### config.mk
export PLATFORM = ihp-sg13g2
export DESIGN_NAME = alu
export DESIGN_NICKNAME = d
export VERILOG_FILES = /design/src/rtl/alu_pkg.sv /design/src/rtl/alu_adder.sv /design/src/rtl/alu.sv
export SDC_FILE = /design/constraint.sdc
export NUM_CORES = 1
export LEC_CHECK = 0
export ABC_AREA = 1
export BUFFER_PORTS_ARGS = -buffer_cell sg13g2_buf_1
export CAP_MARGIN = 25
export CORE_MARGIN = 20
export CORE_UTILIZATION = 35
export DETAILED_ROUTE_END_ITERATION = 10
export HOLD_SLACK_MARGIN = 0.08
export PLACE_DENSITY = 0.51
export SLEW_MARGIN = 20
export SYNTH_ARGS = -nofsm -noshare
export SYNTH_HDL_FRONTEND = slang
export SYNTH_SLANG_ARGS = --single-unit
export TNS_END_PERCENT = 30
### constraint.sdc
create_clock -name clk -period 9.54 [get_ports clk]
set_clock_uncertainty 0.05 [all_clocks]
set_input_delay 1.908 -clock clk [delete_from_list [all_inputs] [get_ports clk]]
set_output_delay 1.908 -clock clk [all_outputs]
set_load 0.05 [all_outputs]
### src/rtl/alu_pkg.sv
// Shared ALU definitions: default datapath width and the ALUop encodings
// that the control unit drives onto the ALU.
package alu_pkg;

   localparam int DEFAULT_DATA_WIDTH = 32;

   localparam logic [2:0] ALUOP_AND = 3'b000;
   localparam logic [2:0] ALUOP_OR  = 3'b001;
   localparam logic [2:0] ALUOP_ADD = 3'b010;
   localparam logic [2:0] ALUOP_SUB = 3'b110;
   localparam logic [2:0] ALUOP_SLT = 3'b111;

endpackage

### src/rtl/alu_adder.sv
// Ripple-free behavioural adder with optional B inversion, shared by ADD,
// SUB and SLT. Subtraction is a + ~b + 1 with i_binv = i_cin = 1.
module alu_adder #(
   parameter int DATA_WIDTH = 32
) (
   input  logic [DATA_WIDTH-1:0] i_a,
   input  logic [DATA_WIDTH-1:0] i_b,
   input  logic                  i_binv,
   input  logic                  i_cin,
   output logic [DATA_WIDTH-1:0] o_sum,
   output logic                  o_cout,
   output logic                  o_overflow
);

   logic [DATA_WIDTH-1:0] w_b_eff;
   logic [DATA_WIDTH:0]   w_full;

   // Operand conditioning, carry-propagating add and signed-overflow detect.
   always_comb begin
      w_b_eff = i_binv ? ~i_b : i_b;
      w_full  = {1'b0, i_a} + {1'b0, w_b_eff} + {{DATA_WIDTH{1'b0}}, i_cin};
      o_sum   = w_full[DATA_WIDTH-1:0];
      o_cout  = w_full[DATA_WIDTH];
      // Overflow when both addends share a sign the sum does not.
      o_overflow = (i_a[DATA_WIDTH-1] == w_b_eff[DATA_WIDTH-1]) &&
                   (w_full[DATA_WIDTH-1] != i_a[DATA_WIDTH-1]);
   end

endmodule

### src/rtl/alu.sv
// Integer ALU (AND, OR, ADD, SUB, signed SLT) with result and status flags
// registered for one cycle of latency; synchronous active-high reset.
module alu
   import alu_pkg::*;
#(
   parameter int DATA_WIDTH = DEFAULT_DATA_WIDTH
) (
   input  logic                  clk,
   input  logic                  rst,
   input  logic [DATA_WIDTH-1:0] A,
   input  logic [DATA_WIDTH-1:0] B,
   input  logic [2:0]            ALUop,
   output logic                  Overflow,
   output logic                  CarryOut,
   output logic                  Zero,
   output logic [DATA_WIDTH-1:0] Result
);

   logic                  w_binv;
   logic [DATA_WIDTH-1:0] w_sum;
   logic                  w_add_cout;
   logic                  w_add_ovf;
   logic [DATA_WIDTH-1:0] w_result;
   logic                  w_ovf;
   logic                  w_cout;

   logic [DATA_WIDTH-1:0] r_result;
   logic                  r_ovf;
   logic                  r_cout;
   logic                  r_zero;

   // SUB and SLT both need A - B from the shared adder.
   always_comb begin
      w_binv = 1'b0;
      case (ALUop)
         ALUOP_SUB, ALUOP_SLT: w_binv = 1'b1;
         default:              w_binv = 1'b0;
      endcase
   end

   alu_adder #(
      .DATA_WIDTH(DATA_WIDTH)
   ) u_adder (
      .i_a        (A),
      .i_b        (B),
      .i_binv     (w_binv),
      .i_cin      (w_binv),
      .o_sum      (w_sum),
      .o_cout     (w_add_cout),
      .o_overflow (w_add_ovf)
   );

   // Operation select; unused encodings yield zero result and clear flags.
   always_comb begin
      w_result = {DATA_WIDTH{1'b0}};
      w_ovf    = 1'b0;
      w_cout   = 1'b0;
      case (ALUop)
         ALUOP_AND: w_result = A & B;
         ALUOP_OR:  w_result = A | B;
         ALUOP_ADD: begin
            w_result = w_sum;
            w_ovf    = w_add_ovf;
            w_cout   = w_add_cout;
         end
         ALUOP_SUB: begin
            w_result = w_sum;
            w_ovf    = w_add_ovf;
            // No carry out of A + ~B + 1 means A < B unsigned (a borrow).
            w_cout   = ~w_add_cout;
         end
         ALUOP_SLT: begin
            w_result = {{(DATA_WIDTH-1){1'b0}}, w_sum[DATA_WIDTH-1] ^ w_add_ovf};
         end
         default: begin
            w_result = {DATA_WIDTH{1'b0}};
            w_ovf    = 1'b0;
            w_cout   = 1'b0;
         end
      endcase
   end

   // Output register stage; Zero is registered alongside the result it describes.
   always_ff @(posedge clk) begin
      if (rst) begin
         r_result <= {DATA_WIDTH{1'b0}};
         r_ovf    <= 1'b0;
         r_cout   <= 1'b0;
         r_zero   <= 1'b1;
      end else begin
         r_result <= w_result;
         r_ovf    <= w_ovf;
         r_cout   <= w_cout;
         r_zero   <= ~|w_result;
      end
   end

   assign Result   = r_result;
   assign Overflow = r_ovf;
   assign CarryOut = r_cout;
   assign Zero     = r_zero;

endmodule

==> flow_summary.toml, run 1 <==
[run_status]
outcome = "finished clean"

[power_and_ir_drop]
power_density_nw_per_um2 = 58.5
p_int_uw = 330
peakVddDrop_mv = 0.468
p_sw_uw = 145
p_comb_frac = 0.305
swShare = 0.305
p_seq_frac = 0.446
p_leak_nw = 692
clkPwrFrac = 0.249

[logic_synthesis]
ys_ff_latch = 35
synth_comb_area_leader = "simple AND/OR/NAND/NOR gates"
synth_mux_area_frac = 0
yosysSeqAreaShare = 0.249
syn_inst = 644
synth_xor_xnor_area_share = 0.0697
synthSimpleGateAreaFrac = 0.398
avgSynthCellArea_um2 = 10.7
synth_compound_area_frac = 0.183
yosysWarnings = 1
syn-cell-area_um2 = 6880
synthDistinctLibCells = 26

[run]
drv_cap = 0

[placed_design]
place_area_um2 = 7890
gp_congestion = 0.530
io_buffers = 103
pre_cts_ws_ns = 4.25
hpwl_um = 14500

[die]
start_util = 0.362
die_w_um = 180
core_area_um2 = 19000
io_pins = 104
nWellTaps = 0
die_h_um = 180
rows = 36
dieArea_um2 = 32500

[timing]
setup_viol = 0
worstMarginPinSlew_ns = 0.274
finalSetupTns_ns = 0
rsz0062_at_grt = "false"
fanout_violations = 0
period_minus_slack_ns = 5.13
fin_ws_ns = 4.41
slew_headroom = 0.891
final_max_slew_viol_count = 0
max_freq_mhz = 195
final_hold_viol_count = 0
fin_crit_sh = 0.538

[detailed_routing]
vias = 4181
viasPerCell = 5.23
detail-route-antenna-nets = 0
firstDrtPassIters = 4
wl_per_cell_um = 21.3
drc_errors = 0
drtIter0Drc = 115
drt-total-wl_um = 17000

[cells_and_area]
syn_to_final_growth_pct = 18.2
drive_above_1_share = 0.0700
layout.nets = 866
diodes = 0
fin_util = 0.427
layout_commonest_cell = "buf_1"
design_area_um2 = 8120
mostFrequentLayoutCells = "buf_1, nand2_1, inv_1, nor2_1, o21ai_1"
fill_cells = 1317

[critical_path]
path_class = "in2reg"
crit_path_max_fanout = 8
worstPathArrival_ns = 5.14
start_kind = "input pin"
cpPeakStageDelay_ns = 0.21
end_kind = "register"
required_ns = 9.55
slowest_stage = "buf_1"
crit_top_cell = "nand2_2"

[clock_network]
h-tree-depth = 3
clockRootBuffer = "buf_8"
clk_pin_slew_worst_paths_ns = 0.03
cts_buffers = 9
tritoncts = "built"
cts_resized = 0
clockBufferDepth = 2
cts_sinks = 35
hold_buffers = 0
cts_setup_buffers = 0

[global_route]
overflow = 0
grt_pass1_vias = 4416
grt_pass1_wl_um = 27500
grt_max_degree = 9
grt_usage = 0.0727
antenna_found_initial = 0

[min_path]
hp-class = "in2reg"
whs_path_depth = 3
## cell usage after synthesis
cell type	number	area, um2
nand2b_1	3	27.2
nand2b_2	1	14.5
a21oi_2	6	87.1
nor4_1	1	10.9
nand3b_1	2	25.4
nand3_1	34	308
buf_8	1	23.6
and2_1	18	163
a22oi_1	8	86.8
inv_1	96	523
a21oi_1	42	381
nand2_1	105	762
nor3_1	7	63.5
nand2_2	30	327
nor2b_1	19	172
a21o_1	6	76.2
buf_2	3	27.2
nand4_1	6	65.3
o21ai_1	69	626
nor2_1	93	675
nor2b_2	7	88.9
buf_1	15	109
xnor2_1	33	479
nor2_2	3	32.7
tiehi	1	7.26
dfrbpq_1	35	1710
## worst paths after layout
path	start	endpoint	slack [ns]
min	ALUop[2]	CarryOut	1.94
max	ALUop[2]	Zero	4.41
## registers in the layout, indices dropped and copies added (netlist names)
register,flops
CarryOut,1
Result,32
Overflow,1
Zero,1
## power by group through the flow
stage / registers [mW] / clock network (mW) / logic, mW
CTS: 0.212 / 0.123 / 0.145
floorplan: 0.230 / 0 / 0.0925
global placement: 0.214 / 0 / 0.144
detailed placement: 0.214 / 0 / 0.145
global route: 0.212 / 0.130 / 0.164
finish: 0.212 / 0.118 / 0.145
## metrics by stage
step / hold WS [ns] / power (mW) / std cells
final: 1.94 / 0.475 / 800
after global routing: 1.94 / 0.505 / 800
after CTS: 1.93 / 0.480 / 800
after detailed placement: 2.12 / 0.359 / 786
after global placement: 2.12 / 0.358 / 786
after floorplan: 1.98 / 0.322 / 678
## routing by layer
| metal | vias to the layer above | routed length, um | track usage |
|---|---|---|---|
| Metal1 | 2331 | - | - |
| Metal2 | 1823 | 9120 | 0.176 |
| Metal3 | 27 | 7820 | 0.120 |
| Metal4 | 0 | 110 | 0 |
| Metal5 | - | 0 | 0 |
## cell families (layout without fill, tap and decap cells)
kind of cell,after synthesis,after routing
AO/OA/AOI/OAI,131,131
AND/OR/NAND/NOR,329,329
other,1,35
flip-flops,35,35
XOR/XNOR,33,33
buffers and inverters,115,237
## worst max-delay path: cells and delay by family
| family | cells | cell delay (ns) |
|---|---|---|
| buf+inv | 4 | 0.43 |
| xor+xnor | 1 | 0.11 |
| simple gates | 33 | 2.73 |
## layout make-up
cell class | instances | area [um2] | share of cell area
multi-input cells | 493 | 4470 | 0.550
flip-flops and latches | 35 | 1710 | 0.211
repair buffers | 127 | 922 | 0.113
inverters | 96 | 523 | 0.0643
tie cells | 35 | 254 | 0.0313
clock buffers | 9 | 212 | 0.0261
clock inverters | 5 | 27.2 | 0.00335
Power figures use the tool's default switching activity.
==> run 2, diff against run 1 <==
- clock period: 9.54 -> 5.4 ns (I/O delays scaled with it)
==> run 2 against run 1 <==
Against the previous run:
- critical path depth stayed put
- clock-buffer cell count stayed put
- largest power group unchanged
- combinational power is 77% higher
- hold slack worse by 0.84 ns
==> flow_summary.toml, run 2 (same netlist as run 1, synthesis figures left out) <==
[critical_path]
slowest_stage = "buf_1"
path_class = "in2reg"
crit_path_max_fanout = 8
worstPathArrival_ns = 4.29
cpPeakStageDelay_ns = 0.23
crit_top_cell = "nand2_2"
start_kind = "input pin"
end_kind = "register"
required_ns = 5.41

[global_route]
grt_usage = 0.0731
grt_pass1_vias = 4405
overflow = 0
antenna_found_initial = 0
grt_max_degree = 9
grt_pass1_wl_um = 27600

[detailed_routing]
drc_errors = 0
drt-total-wl_um = 17100
vias = 4224
viasPerCell = 5.28
detail-route-antenna-nets = 0
firstDrtPassIters = 4
wl_per_cell_um = 21.4
drtIter0Drc = 159

[min_path]
hp-class = "in2reg"

[clock_network]
cts_resized = 0
cts_setup_buffers = 0
clk_pin_slew_worst_paths_ns = 0.03
cts_buffers = 9
tritoncts = "built"
h-tree-depth = 3
hold_buffers = 0
cts_sinks = 35
clockBufferDepth = 2
clockRootBuffer = "buf_8"

[timing]
fin_crit_sh = 0.794
final_max_slew_viol_count = 0
worstMarginPinSlew_ns = 0.252
max_freq_mhz = 233
rsz0062_at_grt = "false"
setup_viol = 0
slew_headroom = 0.900
fanout_violations = 0
final_hold_viol_count = 0
period_minus_slack_ns = 4.28
finalSetupTns_ns = 0
fin_ws_ns = 1.12

[cells_and_area]
layout.nets = 866
syn_to_final_growth_pct = 18.2
fill_cells = 1280
diodes = 0
multi_input_area_um2 = 4470
seq_area_um2 = 1710
drive_above_1_share = 0.0700
layout_commonest_cell = "buf_1"
final-instance-count-excl-fill = 800
mostFrequentLayoutCells = "buf_1, nand2_1, inv_1, nor2_1, o21ai_1"
largest_reg_flops = 32

[run]
drv_cap = 0

[die]
nWellTaps = 0
io_pins = 104
die_w_um = 180
dieArea_um2 = 32500
rows = 36
die_h_um = 180
start_util = 0.362
core_area_um2 = 19000

[power_and_ir_drop]
power_density_nw_per_um2 = 103
peakVddDrop_mv = 1.51
p_leak_nw = 698

[placed_design]
hpwl_um = 14600
pre_cts_ws_ns = 0.924
io_buffers = 103
dp_cells = 786
gp_congestion = 0.530

[run_status]
outcome = "finished clean"
==> run 2: cell counts in the layout (fill, tap and decap cells not counted) <==
No cell type changed its count.
==> run 2: where the power goes <==
part / switching [mW] / internal (mW)
clock network: 0.0846 / 0.125
registers: 0.00216 / 0.372
logic: 0.171 / 0.0850
==> run 2: metal layers <==
metal / part of all wire / GRT usage / wire length, um / vias up
Metal1: - / - / - / 2330
Metal2: 0.53 / 0.178 / 9010 / 1845
Metal3: 0.46 / 0.121 / 7870 / 49
Metal4: 0.015 / 0 / 249 / 0
Metal5: 0 / 0 / 0 / -
==> run 2: layout make-up <==
| class | count | area share |
|---|---|---|
| Timing Repair Buffer | 127 | 0.113 |
| Clock buffer | 9 | 0.0261 |
| Multi-Input combinational cell | 493 | 0.550 |
| Clock inverter | 5 | 0.00335 |
| Sequential cell | 35 | 0.211 |
| Inverter | 96 | 0.0643 |
| Tie cell | 35 | 0.0313 |
==> run 2: worst max-delay path, delay by kind of cell <==
family	cells	cell delay [ns]
AND/OR/NAND/NOR	33	2.68
buffers and inverters	4	0.44
XOR/XNOR	1	0.11
==> run 2: worst paths after layout <==
kind,startpoint,end,slack (ns),depth (start not counted)
min,rst,Result[19],1.10,2
max,ALUop[2],Zero,1.12,38
==> run 2: stage by stage <==
step | util | instance area [um2] | hold slack (ns) | power, mW
2_1_floorplan | - | 7120 | 1.15 | 0.569
3_3_place_gp | 0.415 | 7890 | 1.30 | 0.632
3_5_place_dp | 0.415 | 7890 | 1.30 | 0.634
4_1_cts | 0.427 | 8120 | 1.10 | 0.851
5_1_grt | 0.427 | 8120 | 1.11 | 0.895
6_report | 0.427 | 8120 | 1.10 | 0.841
==> run 3, diff against run 2 <==
- PLACE_DENSITY: 0.51 -> 0.53
- clock period: 5.4 -> 3.8 ns (I/O delays scaled with it)
==> run 3 against run 2 <==
Against the previous run:
- flip-flop and latch count unchanged
- final area up 4.3%
- wire length down 0.61%
- highest routed layer unchanged
==> flow_summary.toml, run 3 (same netlist as run 1, synthesis figures left out) <==
[run_status]
outcome = "finished clean"

[cells_and_area]
largest_reg_flops = 32
layout.nets = 900
multi_input_area_um2 = 4520
diodes = 0
layout_commonest_cell = "buf_1"
drive_above_1_share = 0.0839
seq_area_um2 = 1710
fill_cells = 1293
mostFrequentLayoutCells = "buf_1, inv_1, nand2_1, nor2_1, o21ai_1"
syn_to_final_growth_pct = 23.3

[die]
io_pins = 104
rows = 36
start_util = 0.362
nWellTaps = 0
die_w_um = 180
dieArea_um2 = 32500
core_area_um2 = 19000
die_h_um = 180

[critical_path]
crit_path_max_fanout = 6
required_ns = 3.80
worstPathArrival_ns = 3.79
end_kind = "register"
crit_top_cell = "nand2_2"
slowest_stage = "nand3_1"
cpPeakStageDelay_ns = 0.14
path_class = "in2reg"
start_kind = "input pin"

[detailed_routing]
wl_per_cell_um = 20.4
drc_errors = 0
routed-wl-metal4_um = 625
vias = 4343
viasPerCell = 5.21
metal3_length_um = 7400
drtIter0Drc = 189
top_layer = "Metal4"
detail-route-antenna-nets = 0
firstDrtPassIters = 4
drt-total-wl_um = 17000
metal2_length_um = 9000

[timing]
setup_viol = 0
finalSetupTns_ns = 0
final_hold_viol_count = 0
max_freq_mhz = 264
slew_headroom = 0.894
period_minus_slack_ns = 3.79
whs_ns = 0.796
fin_ws_ns = 0.00984
fin_crit_sh = 0.997
final_max_slew_viol_count = 0
worstMarginPinSlew_ns = 0.265
rsz0062_at_grt = "true"
fanout_violations = 0

[clock_network]
clockBufferDepth = 2
clockRootBuffer = "buf_8"
hold_buffers = 0
clk_pin_slew_worst_paths_ns = 0.03
cts_buffers = 9
h-tree-depth = 3
cts_sinks = 35
tritoncts = "built"

[global_route]
overflow = 0
grt_pass1_wl_um = 26800
antenna_found_initial = 0
grt_usage = 0.0704
grt_pass1_vias = 4422
grt_max_degree = 9

[power_and_ir_drop]
p_leak_nw = 676
peakVddDrop_mv = 4.89
power_density_nw_per_um2 = 142

[min_path]
hp-class = "in2reg"

[placed_design]
pre_cts_ws_ns = -0.155
gp_congestion = 0.533
hpwl_um = 14500
io_buffers = 103

[run]
drv_cap = 0
==> run 3: changes by cell type in the layout (fill, tap and decap cells not counted), sizes merged <==
cell,previous run,this run
buf,136,170
==> run 3: final timing paths <==
| kind | to | cells past startpoint | start |
|---|---|---|---|
| worst max-delay path | Zero | 38 | ALUop[2] |
| worst min-delay path | Result[12] | 2 | rst |
==> run 3: worst max-delay path: cells and delay by family <==
family / cells / cell delay, ns
xor+xnor: 1 / 0.13
compound gates: 1 / 0.11
buf+inv: 3 / 0.24
simple gates: 33 / 2.55
==> run 3: per-stage QoR <==
step | cells | cell area (um2) | utilization | power (mW)
final | 834 | 8480 | 0.446 | 1.21
after floorplan | 678 | 7120 | - | 0.809
after global placement | 804 | 8020 | 0.422 | 0.902
after detailed placement | 804 | 8020 | 0.422 | 0.906
after global routing | 834 | 8480 | 0.446 | 1.28
after CTS | 818 | 8260 | 0.434 | 1.20
==> run 3: area by class of cell <==
| class | instances | share of cell area |
|---|---|---|
| Timing Repair Buffer | 161 | 0.145 |
| Multi-Input combinational cell | 493 | 0.533 |
| Tie cell | 35 | 0.0300 |
| Clock buffer | 9 | 0.0250 |
| Clock inverter | 5 | 0.00321 |
| Sequential cell | 35 | 0.202 |
| Inverter | 96 | 0.0616 |
==> run 3: layer usage <==
layer   GRT usage  up-vias
Metal3      0.113       79
Metal5          0        -
Metal2      0.173     1869
Metal4    0.00192        0
Metal1          -     2395
==> run 3: timing repair <==
action,CTS,global route
setup buffers,0,16
gates resized for setup,0,16
endpoints found under the setup margin,0,9
==> run 3: where the power goes <==
part / internal, mW / switching, mW
registers: 0.529 / 0.00326
logic: 0.136 / 0.250
clock network: 0.178 / 0.111
total: 0.842 / 0.364
